`src/rtl/mc_pkg.sv`:
```
// Shared definitions for the multicycle sequencer: FSM state encoding,
// instruction op classes, the opcode constants recognised by the datapath
// and a helper that maps an opcode onto its op class.
package mc_pkg;

  // State encoding is exported on the debug port, so the values are fixed.
  typedef enum logic [2:0] {
    S_IDLE   = 3'd0,
    S_FETCH  = 3'd1,
    S_DECODE = 3'd2,
    S_EXEC   = 3'd3,
    S_MEM    = 3'd4,
    S_WB     = 3'd5,
    S_FAULT  = 3'd6
  } state_t;

  typedef enum logic [2:0] {
    C_NOP   = 3'd0,
    C_ALU   = 3'd1,
    C_SWAP  = 3'd2,
    C_LOAD  = 3'd3,
    C_STORE = 3'd4,
    C_BR    = 3'd5,
    C_JMP   = 3'd6
  } opclass_t;

  localparam logic [6:0] OP_R    = 7'b0110011;
  localparam logic [6:0] OP_IMM  = 7'b0010011;
  localparam logic [6:0] OP_LUI  = 7'b0110111;
  localparam logic [6:0] OP_SWAP = 7'b1010100;
  localparam logic [6:0] OP_LW   = 7'b0000011;
  localparam logic [6:0] OP_LWI  = 7'b0000111;
  localparam logic [6:0] OP_SW   = 7'b0100011;
  localparam logic [6:0] OP_SS   = 7'b0100111;
  localparam logic [6:0] OP_BR   = 7'b1100011;
  localparam logic [6:0] OP_JMP  = 7'b1101111;

  // Anything not recognised, including an all-zero word, is treated as a NOP
  // so that garbage in the instruction register simply advances the PC.
  function automatic opclass_t decode_op(input logic [6:0] op);
    opclass_t cls;
    case (op)
      OP_R, OP_IMM, OP_LUI: cls = C_ALU;
      OP_SWAP:              cls = C_SWAP;
      OP_LW, OP_LWI:        cls = C_LOAD;
      OP_SW, OP_SS:         cls = C_STORE;
      OP_BR:                cls = C_BR;
      OP_JMP:               cls = C_JMP;
      default:              cls = C_NOP;
    endcase
    return cls;
  endfunction

endpackage

```
`src/rtl/mem_wait_timer.sv`:
```
// Counts consecutive requested-but-unacknowledged memory cycles and flags
// the cycle in which the TIMEOUT-th such cycle also goes unacknowledged.
// Ports:
//   clk     - system clock
//   rst     - asynchronous active-high reset
//   clr     - hold the count at zero (asserted while no access is pending)
//   req     - memory request active this cycle
//   ack     - memory acknowledge this cycle
//   expired - combinational: this is the TIMEOUT-th un-acked request cycle
module mem_wait_timer #(
  parameter int TIMEOUT = 16
) (
  input  logic clk,
  input  logic rst,
  input  logic clr,
  input  logic req,
  input  logic ack,
  output logic expired
);

  localparam int CW = (TIMEOUT < 2) ? 1 : $clog2(TIMEOUT);
  localparam logic [CW-1:0] LAST = CW'(TIMEOUT - 1);

  logic [CW-1:0] r_count;

  // The count holds the number of un-acked cycles already seen, so the
  // final allowed cycle is the one where it equals TIMEOUT-1. An ack in
  // that cycle still wins; only an un-acked final cycle expires.
  always_ff @(posedge clk or posedge rst) begin
    if (rst) begin
      r_count <= '0;
    end else if (clr || (req && ack)) begin
      r_count <= '0;
    end else if (req && (r_count != LAST)) begin
      r_count <= r_count + CW'(1);
    end
  end

  assign expired = req && !ack && (r_count == LAST);

endmodule

```
`src/rtl/multicycle_ctrl.sv`:
```
// Multicycle sequencer for the RV32-subset datapath. Walks each instruction
// through FETCH/DECODE/EXEC/MEM/WB, shares one memory port between
// instruction and data accesses, traps stalled accesses into a sticky FAULT
// state, counts retired instructions and stops at instruction boundaries
// when halt is requested.
// Ports:
//   clk, rst      - clock, asynchronous active-high reset
//   opcode        - inst[6:0] from the instruction register
//   halt          - stop at the next instruction boundary
//   mem_ack       - memory completion (may coincide with mem_req)
//   takebranch    - ALU branch outcome, valid in EXEC
//   ir_we, pc_we  - instruction register / PC load strobes
//   pc_src        - 0: PC+4, 1: branch/jump target
//   reg_we(2)     - register-file write ports (second one for swap)
//   mem_req/sel/we- shared memory port request, address select, write
//   busy, fault   - activity and sticky timeout status
//   state         - current state encoding for debug
//   instret       - retired-instruction counter
module multicycle_ctrl
  import mc_pkg::*;
#(
  parameter int TIMEOUT = 16,
  parameter int CNT_W   = 32
) (
  input  logic             clk,
  input  logic             rst,
  input  logic [6:0]       opcode,
  input  logic             halt,
  input  logic             mem_ack,
  output logic             ir_we,
  output logic             pc_we,
  output logic             pc_src,
  input  logic             takebranch,
  output logic             reg_we,
  output logic             reg_we2,
  output logic             mem_req,
  output logic             mem_sel,
  output logic             mem_we,
  output logic             busy,
  output logic             fault,
  output logic [2:0]       state,
  output logic [CNT_W-1:0] instret
);

  state_t           r_state;
  opclass_t         r_class;
  logic [CNT_W-1:0] r_instret;

  state_t w_next;
  logic   w_retire;
  logic   w_irWe, w_pcWe, w_pcSrc, w_regWe, w_regWe2;
  logic   w_memReq, w_memSel, w_memWe;
  logic   w_expired;
  logic   w_timerClr;

  // The wait counter is held clear whenever no access is in flight, which
  // guarantees it starts from zero on every entry to FETCH or MEM.
  assign w_timerClr = (r_state != S_FETCH) && (r_state != S_MEM);

  mem_wait_timer #(
    .TIMEOUT (TIMEOUT)
  ) u_timer (
    .clk     (clk),
    .rst     (rst),
    .clr     (w_timerClr),
    .req     (w_memReq),
    .ack     (mem_ack),
    .expired (w_expired)
  );

  // Strobes are decoded from the registered state and op class plus the
  // live ack/branch inputs, so they drop to zero the instant reset forces
  // the state back to IDLE.
  always_comb begin
    w_next   = r_state;
    w_retire = 1'b0;
    w_irWe   = 1'b0;
    w_pcWe   = 1'b0;
    w_pcSrc  = 1'b0;
    w_regWe  = 1'b0;
    w_regWe2 = 1'b0;
    w_memReq = 1'b0;
    w_memSel = 1'b0;
    w_memWe  = 1'b0;

    case (r_state)
      S_IDLE: begin
        if (!halt) w_next = S_FETCH;
      end
      S_FETCH: begin
        w_memReq = 1'b1;
        if (mem_ack) begin
          w_irWe = 1'b1;
          w_next = S_DECODE;
        end else if (w_expired) begin
          w_next = S_FAULT;
        end
      end
      S_DECODE: begin
        w_next = S_EXEC;
      end
      S_EXEC: begin
        case (r_class)
          C_BR: begin
            w_pcWe   = 1'b1;
            w_pcSrc  = takebranch;
            w_retire = 1'b1;
          end
          C_JMP: begin
            w_pcWe   = 1'b1;
            w_pcSrc  = 1'b1;
            w_retire = 1'b1;
          end
          C_ALU, C_SWAP:   w_next = S_WB;
          C_LOAD, C_STORE: w_next = S_MEM;
          default: begin
            w_pcWe   = 1'b1;
            w_retire = 1'b1;
          end
        endcase
      end
      S_MEM: begin
        w_memReq = 1'b1;
        w_memSel = 1'b1;
        w_memWe  = (r_class == C_STORE);
        if (mem_ack) begin
          if (r_class == C_STORE) begin
            w_pcWe   = 1'b1;
            w_retire = 1'b1;
          end else begin
            w_next = S_WB;
          end
        end else if (w_expired) begin
          w_next = S_FAULT;
        end
      end
      S_WB: begin
        w_regWe  = 1'b1;
        w_regWe2 = (r_class == C_SWAP);
        w_pcWe   = 1'b1;
        w_retire = 1'b1;
      end
      S_FAULT: begin
        w_next = S_FAULT;
      end
      default: begin
        w_next = S_IDLE;
      end
    endcase

    // Every retiring path funnels through here so halt is honoured only at
    // instruction boundaries.
    if (w_retire) w_next = halt ? S_IDLE : S_FETCH;
  end

  // State, latched op class and retire counter.
  always_ff @(posedge clk or posedge rst) begin
    if (rst) begin
      r_state   <= S_IDLE;
      r_class   <= C_NOP;
      r_instret <= '0;
    end else begin
      r_state <= w_next;
      if (r_state == S_DECODE) r_class <= decode_op(opcode);
      if (w_retire) r_instret <= r_instret + CNT_W'(1);
    end
  end

  assign ir_we   = w_irWe;
  assign pc_we   = w_pcWe;
  assign pc_src  = w_pcSrc;
  assign reg_we  = w_regWe;
  assign reg_we2 = w_regWe2;
  assign mem_req = w_memReq;
  assign mem_sel = w_memSel;
  assign mem_we  = w_memWe;
  assign busy    = (r_state != S_IDLE) && (r_state != S_FAULT);
  assign fault   = (r_state == S_FAULT);
  assign state   = r_state;
  assign instret = r_instret;

endmodule

```
`config.mk`:
```
export PLATFORM = asap7
export DESIGN_NAME = multicycle_ctrl
export DESIGN_NICKNAME = d
export VERILOG_FILES = /design/src/rtl/mc_pkg.sv /design/src/rtl/mem_wait_timer.sv /design/src/rtl/multicycle_ctrl.sv
export SDC_FILE = /design/constraint.sdc
export NUM_CORES = 1
export LEC_CHECK = 0
export ABC_CLOCK_PERIOD_IN_PS = 290
export BUFFER_PORTS_ARGS = -buffer_cell BUFx2_ASAP7_75t_R
export CORE_AREA = 1.5 1.5 11.6 9.8
export CORNER = TC
export CTS_CLUSTER_DIAMETER = 15
export DETAILED_ROUTE_END_ITERATION = 12
export DIE_AREA = 0 0 13.1 11.3
export PLACE_DENSITY = 0.71
export SLEW_MARGIN = 40
export SYNTH_ARGS = -nofsm -noshare
export SYNTH_HDL_FRONTEND = slang
export SYNTH_SLANG_ARGS = --single-unit
export TNS_END_PERCENT = 30
```
`constraint.sdc`:
```
# times in ps, capacitances in fF
create_clock -name clk -period 290 [get_ports clk]
set_input_delay 29 -clock clk [delete_from_list [all_inputs] [get_ports clk]]
set_output_delay 29 -clock clk [all_outputs]
set_load 5 [all_outputs]
```
# After elaboration in Yosys (flattened, before gate mapping)
# Index checks and enable logic that the tools add are counted.
[classes] n_addsub=2 mul=0 div_mod_pow=0 order_cmp=0 eq_ne=31 shifts=0 n_mux=25 bitwise_logic=0 reduce_logical=19
[ops] cell="$add A32 B1 Y32 const B" count=1
[ops] cell="$eq A7 B6 Y1 const B" count=4
[ops] cell="$eq A7 B7 Y1 const B" count=3
[ops] cell="$pmux W3 S7" count=1
[ops] cell="$eq A3 B3 Y1 const B" count=6
[ops] cell="$mux W3" count=6
[ops] cell="$pmux W3 S6" count=1
[ops] cell="$eq A3 B2 Y1 const B" count=4
[ops] cell="$mux W1" count=12
[ops] cell="$reduce_or A2 Y1" count=5
[ops] cell="$ne A3 B3 Y1 const B" count=3
[ops] cell="$mux W4" count=2
[ops] cell="$ne A4 B4 Y1 const B" count=2
[ops] cell="$eq A7 B2 Y1 const B" count=1
[ops] cell="$eq A7 B3 Y1 const B" count=1
[ops] cell="$eq A7 B5 Y1 const B" count=1
[ops] cell="$eq A3 B1 Y1 const B" count=2
[ops] cell="$logic_and A1 B1 Y1" count=6
[ops] cell="$pmux W3 S2" count=1
[ops] cell="$add A4 B1 Y4 const B" count=1
[ops] cell="$eq A4 B4 Y1 const B" count=1
[ops] cell="$ne A4 B2 Y1 const B" count=1
[ops] cell="$reduce_and A4 Y1" count=1
[ops] cell="$reduce_or A4 Y1" count=1
[ops] cell="10 further kinds" count=10
[totals] ff_bits=42 latchBits=0 ram_bits=0 mem_bits_ro=0 input_bits=12 output_inout_bits=45 wordCells=81 mem_count=0

# Longest topological paths before layout
# Gate-level depths: netlist (run 1).
[logic_depth] ltp_word=9 ltp_mapped=9 ltp_nobuf=6

# Cells and area by module
# A second synthesis (run 1) with hierarchy kept.
[hier_totals] cells_unflattened=260 area_unflattened_um2=37.019
[by_module_without_submodules] module="multicycle_ctrl" instances=1 cells_per_inst=237 area_each_um2=33.607 seq_area_each_um2=14.405
[by_module_without_submodules] module="mem_wait_timer" instances=1 cells_per_inst=23 area_each_um2=3.412 seq_area_each_um2=1.516

# Worst setup path after synthesis (run 1)
# OpenSTA, ideal clock, no wires.
[synth_timing] path_type="reg2reg" from="register r_state[1], in the netlist state[1]" to="register r_instret[22], in the netlist instret[22]" setup_time_ps=28.0 arrival_time_ps=276.8 required_time_ps=262.0 setup_slack_ps=-14.7 stages_incl_launch_ff=7 path_buffers=1 synth_period_minus_slack_ps=304.7 cell_sequence="DFFASRHQNx1 -> INVx1 -> AND3x1 -> AOI221x1 -> BUFx3 -> OR5x1 -> XNOR2x1"
[synth_via] elab_chain_cells=2 word_cells_on_any_way=4 classes_between="3 x eq/ne; 1 x mux"
[synth_lines] item="from (decl)" line_no="multicycle_ctrl.sv:45" text="state_t r_state;"
[synth_lines] item="from (signal assigned)" line_no="multicycle_ctrl.sv:163" text="r_state <= w_next;"
[synth_lines] item="$eq A3 B3 Y1 or $eq A3 B2 Y1 (tied branches)" line_no="multicycle_ctrl.sv:86" text="case (r_state)"
[synth_lines] item="$pmux W1 S3 (*)" line_no="multicycle_ctrl.sv:86"
[synth_lines] item="to (signal assigned)" line_no="multicycle_ctrl.sv:165" text="if (w_retire) r_instret <= r_instret + CNT_W'(1);"
[synth_lines] item="to (decl)" line_no="multicycle_ctrl.sv:47" text="logic [CNT_W-1:0] r_instret;"
# Every way passes the cells marked *; elsewhere a longest branch is shown, timed or not.
# A chain may end at the register's enable or synchronous reset.

# Final worst setup path (run 1)
[layout_timing] from="register r_state[2], in the netlist state[2]" to="output pc_we"
[layout_via] elab_chain_cells=2 word_cells_on_any_way=4 classes_between="3 x eq/ne; 1 x mux"
[layout_lines] item="$eq A3 B3 Y1 or $eq A3 B2 Y1 (tied branches)" line_no="multicycle_ctrl.sv:86"
[layout_lines] item="$pmux W1 S3 (*)" line_no="multicycle_ctrl.sv:86"
[layout_lines] item="to (decl)" line_no="multicycle_ctrl.sv:31" text="output logic pc_we,"
# Marks and branches as above.

==> results.txt, run 1 <==
Tcrit/Tclk final -> 1.10
number of core rows -> 30
total gr overflow -> 0
top layer in use -> M5
distinct cell type count after synthesis -> 31
Worst Hold Class -> in2reg
Crit Path Class -> reg2out
Wirelength per Cell -> 1.70 um
Synth area leader -> DFFASRHQNx1
max-cap violations -> 0
number of buffers added on ports -> 56
Die ar. -> 148 um^2
Final Hold Viols -> 0
initial drt markers -> 54
max_slew headroom -> 0.595
largest net degree at the start of global routing -> 43
Placement Setup Slack -> -4.96 ps
status -> finished, violations left
CTS sink count -> 42
Min Hold Slack -> 1.28 ps
clock buffer depth -> 2
Final setup violation count -> 19
Vias/cell -> 6.16
clk slew on worst S/H paths -> 37 ps
failing checks -> setup timing
starting density of the core -> 0.444
CTS tree -> built
depth of the CTS H-tree -> 2
vias in the first global route -> 2555
Avg Synthesized Cell Area -> 0.145 um^2
CP startpoint kind -> flip-flop
DRT Pass-1 Iters -> 2
post-synthesis sequential area ratio -> 0.441
Total Routed Length -> 751 um
fin area -> 47.7 um^2
P_leak -> 40.5 nW
kind of end point of the critical path -> output pin
first-pass GRT wire length -> 1210 um
post-synth top area share -> 0.441
worst skew pair latency -> 55 ps
Crit Path Max Fanout -> 3
worst path required time -> 261 ps
M3 routed WL -> 362 um
antenna-violating nets left -> 0
Final Power -> 0.635 mW
Antenna Diode Count -> 0
final setup margin -> -28.9 ps
Synthesis Warnings -> 1
via count -> 2718
M4 WL -> 83 um
RSZ-0062 raised after global routing -> true
Die X -> 13.1 um
register bit total from synthesis -> 42
Cell Area, Placed -> 45.7 um^2
Final GP Congestion -> 0.534
top post-synthesis cells by area -> DFFASRHQNx1 44%, XNOR2x1 7.7%, XNOR2x2 7.1%
Post-Synthesis Cells -> 250
num ports -> 57
worst-margin pin slew -> 129 ps
Max Fclk -> 3140 MHz
DRC violations left -> 0
post-route minimum period -> 319 ps
Peak supply drop -> 3.33 mV
Detailed Place HPWL -> 552 um
chip height -> 11.3 um
max-slew violations -> 0
Root Buffer -> BUFx2
skew final -> 5.19 ps
Post-Syn Area -> 36.1 um^2
TNS Setup -> -244 ps
layout cell share with drive strength beyond 1 -> 0.375
number of fill cells -> 446
Main synth FF type -> DFFASRHQNx1
area of the core -> 81.4 um^2
commonest non-fill, non-tap cell in the layout -> BUFx2
Post-synth ARST share -> 1.00
most frequent cells in the layout -> 56 x BUFx2, 42 x INVx1, 42 x DFFASRHQNx1, 42 x TIEHIx1, 34 x BUFx3
# nets final -> 393
CTS buffer count -> 5
Total GRT Usage -> 0.0635
Power Dens Cells -> 13300 nW/um^2
M2 Routed Length -> 278 um
crit path DAT -> 290 ps
Area Overhead vs Synth -> 31.9%
==> worst max-delay path, cell delays in order (launching register included) <==
cell,delay (ps)
DFFASRHQNx1,88
INVx6,16
AND4x1,30
AOI221x1,26
BUFx10,32
BUFx6f,18
INVx4,7
BUFx6f,17
==> layout make-up <==
| class | instances | area [um^2] | share of cell area |
|---|---|---|---|
| inverter | 46 | 2.22 | 0.0465 |
| tap | 60 | 1.75 | 0.0367 |
| tie | 42 | 1.84 | 0.0385 |
| multi-input combinational | 149 | 17.1 | 0.358 |
| clock inverter | 1 | 0.0729 | 0.00153 |
| sequential | 42 | 15.9 | 0.334 |
| clock buffer | 6 | 0.539 | 0.0113 |
| timing repair buffer | 95 | 8.30 | 0.174 |
==> what timing repair did <==
action / 4_1_cts / 5_1_grt
setup buffers: 5 / 0
cloned: 1 / 0
setup endpoints to repair: 8 / 36
resized for setup: 16 / 10
pin swaps: 7 / 7
hold buffers: 1 / 0
endpoints found under the hold margin: 1 / 0
==> state kept, by name, summed over array words and instances, names as in the netlist <==
register,flops
instret,32
r_class,3
u_timer.r_count,4
state,3
==> metrics by stage <==
step	util	instances
floorplan	-	291
global placement	0.562	427
detailed placement	0.562	427
CTS	0.582	441
global route	0.586	441
finish	0.586	441
==> power by group <==
group	internal, mW	switching, mW
registers	0.149	0.0209
logic	0.181	0.197
clock network	0.0307	0.0552
==> worst paths after layout <==
kind,start,endpoint,slack (ps),cells after the start
max,state[2]$_DFFE_PP0P_,pc_we,-29,7
max reg2reg,state[2]$_DFFE_PP0P_,instret[9]$_DFFE_PP0P_,-28,7
min reg2reg,instret[31]$_DFFE_PP0P_,instret[31]$_DFFE_PP0P_,65,2
max in group asynchronous,rst,instret[1]$_DFFE_PP0P_,244,3
min,opcode[5],r_class[1]$_DFFE_PP0P_,1,3
min in group asynchronous,rst,instret[29]$_DFFE_PP0P_,11,3
==> synthesized netlist by cell type (all sizes together) (4+ instances only) <==
cell type / instances
AND2: 9
AO21: 5
OR4: 19
OR3: 21
INV: 46
OR5: 10
AOI21: 5
DFFASRHQN: 42
OR2: 4
OAI21: 4
NAND2: 8
OA21: 5
BUF: 12
XNOR2: 32
AND3: 12
NOR2: 5
==> metal layers <==
layer | vias up | GRT usage
M1 | 1030 | -
M2 | 1476 | 0.146
M3 | 175 | 0.124
M4 | 37 | 0.0256
M5 | 0 | 0.0141
M6 | 0 | 0
M7 | - | 0
==> cells by family after synthesis <==
| family | synth area share |
|---|---|
| and+or+nand+nor | 0.242 |
| buffers and inverters | 0.0896 |
| DFF | 0.441 |
| xor gates and xnor gates | 0.148 |
| AOI/OAI and AO/OA | 0.0787 |
| other | 0.00121 |
Note: power is estimated with default switching activity, not from simulation.
==> run 2: changes to the inputs <==
Settings changed: CORE_AREA 1.5 1.5 11.6 9.8 to 1.5 1.5 12.2 9.3, DIE_AREA 0 0 13.1 11.3 to 0 0 13.7 10.8.
==> run 2 against run 1 <==
  * The run still ends with setup timing unresolved
  * Highest routed layer unchanged
  * Largest cell class unchanged
  * Worst hold slack better by 2.5 ps
  * Critical path depth is 1 higher
  * Sequential share of layout area is 0.53 points lower
  * Die area hardly changed
  * Core utilization is 1.6 points higher
==> results.txt, run 2 (synthesis results as in run 1) <==
CTS buffer count -> 5 (unchanged)
Power Dens Cells -> 14100 nW/um^2 (+6.1%)
# nets final -> 397 (+1.0%)
Max Fclk -> 3290 MHz (+5.1%)
Die X -> 13.7 um (+4.6%)
max_slew headroom -> 0.611 (+0.0152)
via count -> 2797 (+2.9%)
area of the core -> 80.4 um^2 (-1.1%)
clock buffer depth -> 2 (unchanged)
Final GP Congestion -> 0.538 (+0.69%)
CTS sink count -> 42 (unchanged)
num ports -> 57 (unchanged)
antenna-violating nets left -> 0 (unchanged)
status -> finished, violations left
Tcrit/Tclk final -> 1.05 (-0.0530)
M4 WL -> 73 um (-12%)
clk slew on worst S/H paths -> 23 ps (-14 ps)
crit-path max cell delay -> 84 ps (-4 ps)
failing checks -> setup timing
worst-margin pin slew -> 125 ps (-4.86 ps)
worst skew pair latency -> 58 ps (+3 ps)
largest net degree at the start of global routing -> 30 (-30%)
Worst Hold Class -> in2reg
hold-critical path depth -> 3 (unchanged)
Final Power -> 0.684 mW (+7.9%)
Peak supply drop -> 6.13 mV (+84%)
worst-case reg-to-reg path depth -> 8 (+1)
Min Hold Slack -> 3.80 ps (+2.52 ps)
M2 Routed Length -> 284 um (+2.2%)
most frequent cells in the layout -> 52 x BUFx2, 42 x INVx1, 42 x DFFASRHQNx1, 42 x TIEHIx1, 37 x BUFx3
kind of end point of the critical path -> flip-flop
depth of the CTS H-tree -> 2 (unchanged)
CP startpoint kind -> flip-flop
Placement Setup Slack -> -4.17 ps (+0.784 ps)
P_leak -> 42.1 nW (+4.0%)
HP Start -> opcode[5]
number of core rows -> 28 (-6.7%)
Crit Path Max Fanout -> 14 (+11)
M3 routed WL -> 356 um (-1.7%)
final setup margin -> -13.5 ps (+15.4 ps)
max-cap violations -> 0 (unchanged)
Cell Area, Placed -> 45.2 um^2 (-1.1%)
crit path DAT -> 346 ps (+56 ps)
Vias/cell -> 6.33 (+2.7%)
RSZ-0062 raised after global routing -> true
CP cell instances -> INVx6, AND4x1, AOI221x1, BUFx10, BUFx12f, BUFx6f, OR3x1, XNOR2x2
Total Routed Length -> 751 um (unchanged)
fin area -> 48.5 um^2 (+1.6%)
total gr overflow -> 0 (unchanged)
first-pass GRT wire length -> 1200 um (-0.83%)
number of buffers added on ports -> 56 (unchanged)
Crit Path Class -> reg2reg
Root Buffer -> BUFx4
Final setup violation count -> 16 (-3)
Reg2Reg Capture Point -> instret[23]$_DFFE_PP0P_
commonest non-fill, non-tap cell in the layout -> BUFx2
register-to-register setup slack -> -13 ps (+14 ps)
max-slew violations -> 0 (unchanged)
Detailed Place HPWL -> 570 um (+3.3%)
Final Hold Viols -> 0 (unchanged)
Area Overhead vs Synth -> 34.1%
Total GRT Usage -> 0.0620 (-0.00145)
chip height -> 10.8 um (-4.4%)
worst path required time -> 333 ps (+72 ps)
DRT Pass-1 Iters -> 2 (unchanged)
worst reg2reg path startpoint -> state[2]$_DFFE_PP0P_
max reg flops -> 32 (unchanged)
utilization after layout -> 0.603 (+0.0164)
initial drt markers -> 64 (+19%)
starting density of the core -> 0.449 (+0.00515)
Die ar. -> 148 um^2 (about the same)
CTS tree -> built
DRC violations left -> 0 (unchanged)
skew final -> 4.90 ps (-0.292 ps)
layout cell share with drive strength beyond 1 -> 0.383 (+0.00809)
Antenna Diode Count -> 0 (unchanged)
Hold Path Sink -> r_class[1]$_DFFE_PP0P_
post-route minimum period -> 303 ps (-15.4 ps)
slowest stage cell on the critical path -> DFFASRHQNx1
vias in the first global route -> 2570 (+0.59%)
Wirelength per Cell -> 1.70 um (-0.23%)
[run 2: cell types whose count changed in the layout (fill, tap and decap cells not counted), sizes merged]
cell  delta
BUF      +6
INV      -1
[run 2: area by class of cell]
class,count,area [um^2]
tie cells,42,1.84
clock buffers,8,0.962
multi-input cells,149,17.0
inverters,46,2.23
flip-flops and latches,42,15.9
fillers,430,32.0
repair buffers,99,8.85
well taps,56,1.63
[run 2: repair_timing]
action	CTS	global route
hold endpoints to repair	14	0
resized for setup	18	11
pin swaps	3	14
hold buffers	2	0
setup endpoints to repair	10	35
setup buffers	8	8
cloned	1	0
[run 2: layer usage]
layer,track usage,vias up,part of all wire
M2,0.144,1528,0.38
M6,0,0,0
M5,0.0206,0,0.049
M1,-,1040,-
M7,0,-,0
M4,0.0214,48,0.097
M3,0.117,181,0.47
[run 2: worst max-delay path, delay by kind of cell, from the launching register on]
kind,cells,cell delay [ps]
compound gates,1,26
xor+xnor,1,29
buf+inv,4,88
flops,1,84
simple gates,2,59
[run 2: power breakdown]
group          internal, mW  leakage, nW  switching, mW
Sequential            0.150         6.38         0.0242
Combinational         0.197         34.5          0.200
Clock                0.0605         1.21         0.0534
Total                 0.407         42.1          0.277
[run 2: through the flow]
| stage | setup TNS (ps) | cells |
|---|---|---|
| after global placement | -0.680 | 418 |
| after CTS | -115 | 437 |
| final | -117 | 442 |
| after floorplan | -97.1 | 291 |
| after global routing | -300 | 442 |
| after detailed placement | -12.7 | 418 |
[run 2: how the worst max path moves through the flow]
stage | start | end | slack (ps) | cells past startpoint
6_report | state[2]$_DFFE_PP0P_ | instret[23]$_DFFE_PP0P_ | -13 | 8
5_1_grt | state[2]$_DFFE_PP0P_ | pc_we | -22 | 6
4_1_cts | state[2]$_DFFE_PP0P_ | instret[23]$_DFFE_PP0P_ | -12 | 8
3_5_place_dp | instret[2]$_DFFE_PP0P_ | instret[16]$_DFFE_PP0P_ | -4 | 5
3_3_place_gp | instret[18]$_DFFE_PP0P_ | instret[31]$_DFFE_PP0P_ | -0.7 | 5
2_1_floorplan | state[2]$_DFFE_PP0P_ | instret[22]$_DFFE_PP0P_ | -11 | 8
==> run 3: changes to the inputs <==
Settings changed: PLACE_DENSITY 0.71 to 0.83, REMOVE_ABC_BUFFERS from default to 1.
==> run 3 against run 2 <==
  * The run still ends with setup timing unresolved
  * Routed wire length shrank 1.2%
  * Sequential share of layout area up 0.57 points
  * Critical path depth fell by 2
  * Core utilization shrank 1.0 points
  * Combinational power is 5.3% lower
  * Clock-buffer cell count unchanged
  * Via count rose by 0.79%
  * Cell count down 1.1%
  * Die area is the same
  * Sequential power down 3%
  * Critical endpoint is now pc_we
==> results.txt, run 3 (synthesis results as in run 1) <==
initial drt markers -> 52 (-19%)
first-pass GRT wire length -> 1190 um (-1.2%)
busiest grt layer -> M2
Die ar. -> 148 um^2 (unchanged)
slowest stage cell on the critical path -> DFFASRHQNx1
number of buffers added on ports -> 56 (unchanged)
TNS Setup -> -37.3 ps (+79.3 ps)
Reg2Reg Capture Point -> instret[9]$_DFFE_PP0P_
worst-margin pin slew -> 123 ps (-1.56 ps)
worst-case reg-to-reg path depth -> 7 (-1)
layout cell share with drive strength beyond 1 -> 0.375 (-0.00809)
max-slew violations -> 0 (unchanged)
Crit Path Class -> reg2out
Vias/cell -> 6.45 (+1.9%)
register-to-register setup slack -> -10 ps (+4 ps)
Max Fclk -> 3330 MHz (+1.2%)
kind of end point of the critical path -> output pin
CP cell instances -> INVx1, AND3x2, AOI221x1, BUFx10, INVx5, BUFx6f
Tcrit/Tclk final -> 1.03 (-0.0119)
CTS sink count -> 42 (unchanged)
Hold Path Sink -> r_class[1]$_DFFE_PP0P_
crit path DAT -> 271 ps (-75 ps)
critical path's top delay family -> buffers and inverters
clk slew on worst S/H paths -> 24 ps (about the same)
Total Routed Length -> 742 um (-1.2%)
total gr overflow -> 0 (unchanged)
status -> finished, violations left
Placement Setup Slack -> -5.75 ps (-1.58 ps)
CTS buffer count -> 5 (unchanged)
CP startpoint kind -> flip-flop
skew final -> 3.71 ps (-1.19 ps)
commonest non-fill, non-tap cell in the layout -> BUFx2
antenna-violating nets left -> 0 (unchanged)
M2 GRT Util -> 0.134 (-0.00999)
max-cap violations -> 0 (unchanged)
Peak supply drop -> 7.43 mV (+21%)
Root Buffer -> BUFx4
depth of the CTS H-tree -> 2 (unchanged)
Critical path buffers and inverters -> 4 (unchanged)
clock buffer depth -> 2 (unchanged)
Die X -> 13.7 um (unchanged)
CTS tree -> built
Wirelength per Cell -> 1.70 um (about the same)
Power Dens Cells -> 13800 nW/um^2 (-2.3%)
most frequent cells in the layout -> 53 x BUFx2, 43 x INVx1, 42 x DFFASRHQNx1, 42 x TIEHIx1, 34 x BUFx3
Antenna Diode Count -> 0 (unchanged)
M4 usage -> 0.0198 (-0.00157)
failing checks -> setup timing
DRC violations left -> 0 (unchanged)
starting density of the core -> 0.449 (unchanged)
largest net degree at the start of global routing -> 43 (+43%)
P_leak -> 40.3 nW (-4.3%)
max reg flops -> 32 (unchanged)
Total GRT Usage -> 0.0616 (-0.000445)
number of core rows -> 28 (unchanged)
Min Hold Slack -> 2.53 ps (-1.28 ps)
chip height -> 10.8 um (unchanged)
worst reg2reg path startpoint -> state[1]$_DFFE_PP0P_
Final setup violation count -> 10 (-6)
Final Hold Viols -> 0 (unchanged)
vias in the first global route -> 2583 (+0.51%)
area of the core -> 80.4 um^2 (unchanged)
# nets final -> 392 (-1.3%)
RSZ-0062 raised after global routing -> true
worst skew pair latency -> 56 ps (-2 ps)
Detailed Place HPWL -> 572 um (+0.40%)
final setup margin -> -10.0 ps (+3.46 ps)
Crit Path Max Fanout -> 4 (-10)
num ports -> 57 (unchanged)
routing usage on M3 -> 0.124 (+0.00681)
hold-critical path depth -> 3 (unchanged)
worst path required time -> 261 ps (-72 ps)
Worst Hold Class -> in2reg
crit-path max cell delay -> 72 ps (-12 ps)
post-route minimum period -> 300 ps (-3.46 ps)
DRT Pass-1 Iters -> 3 (+1)
HP Start -> opcode[5]
Final GP Congestion -> 0.552 (+2.7%)
Area Overhead vs Synth -> 31.8%
max_slew headroom -> 0.615 (+0.00488)
via count -> 2819 (+0.79%)
[run 3: cell types whose count changed in the layout (fill, tap and decap cells not counted), sizes merged]
cell  previous run  this run
BUF            107       102
[run 3: final cells by class]
class	instances	area (um^2)
Tap cell	56	1.63
Clock buffer	8	0.962
Multi-Input combinational cell	149	17.0
Fill cell	397	32.8
Inverter	46	2.16
Tie cell	42	1.84
Timing Repair Buffer	94	8.08
Sequential cell	42	15.9
[run 3: repair_timing]
| action | 4_1_cts | 5_1_grt |
|---|---|---|
| setup buffers | 5 | 4 |
| hold endpoints to repair | 1 | 0 |
| setup endpoints to repair | 10 | 32 |
| cloned | 1 | 0 |
| resized for setup | 12 | 12 |
| pin swaps | 6 | 13 |
| hold buffers | 1 | 0 |
[run 3: where the power goes]
part,switching (mW),internal (mW)
Sequential,0.0184,0.150
Combinational,0.197,0.178
Clock,0.0535,0.0605
Total,0.269,0.389
[run 3: how the worst max path moves through the flow]
stage / slack [ps] / endpoint / cells after the start / startpoint
6_report: -10 / pc_we / 6 / state[1]$_DFFE_PP0P_
2_1_floorplan: -166 / instret[1]$_DFFE_PP0P_ / 6 / state[1]$_DFFE_PP0P_
5_1_grt: -17 / pc_we / 6 / state[2]$_DFFE_PP0P_
3_5_place_dp: -6 / instret[16]$_DFFE_PP0P_ / 5 / instret[3]$_DFFE_PP0P_
4_1_cts: -8 / pc_we / 6 / state[2]$_DFFE_PP0P_
3_3_place_gp: -0.07 / instret[31]$_DFFE_PP0P_ / 5 / instret[15]$_DFFE_PP0P_
[run 3: metal layers]
layer  share of wire  wire length [um]
M7                 0                 0
M6                 0                 0
M5             0.055                41
M4              0.11                81
M3              0.48               357
M2              0.35               261
[run 3: per-stage QoR]
stage                     area, um^2  utilization  std cells  total power [mW]
after floorplan                 36.8            -        279             0.392
after global placement          45.1        0.561        419             0.493
after detailed placement        45.1        0.561        419             0.497
after CTS                       47.1        0.585        434             0.643
after global routing            47.6        0.592        437             0.681
final                           47.6        0.592        437             0.658
[run 3: worst reg2reg max path: stages, from the launching register on]
cell and delay [ps]:
DFFASRHQNx1 72, INVx1 20, AND3x2 34, AOI221x1 26
BUFx10 34, BUFx12f 20, OR5x1 46, XNOR2x2 31
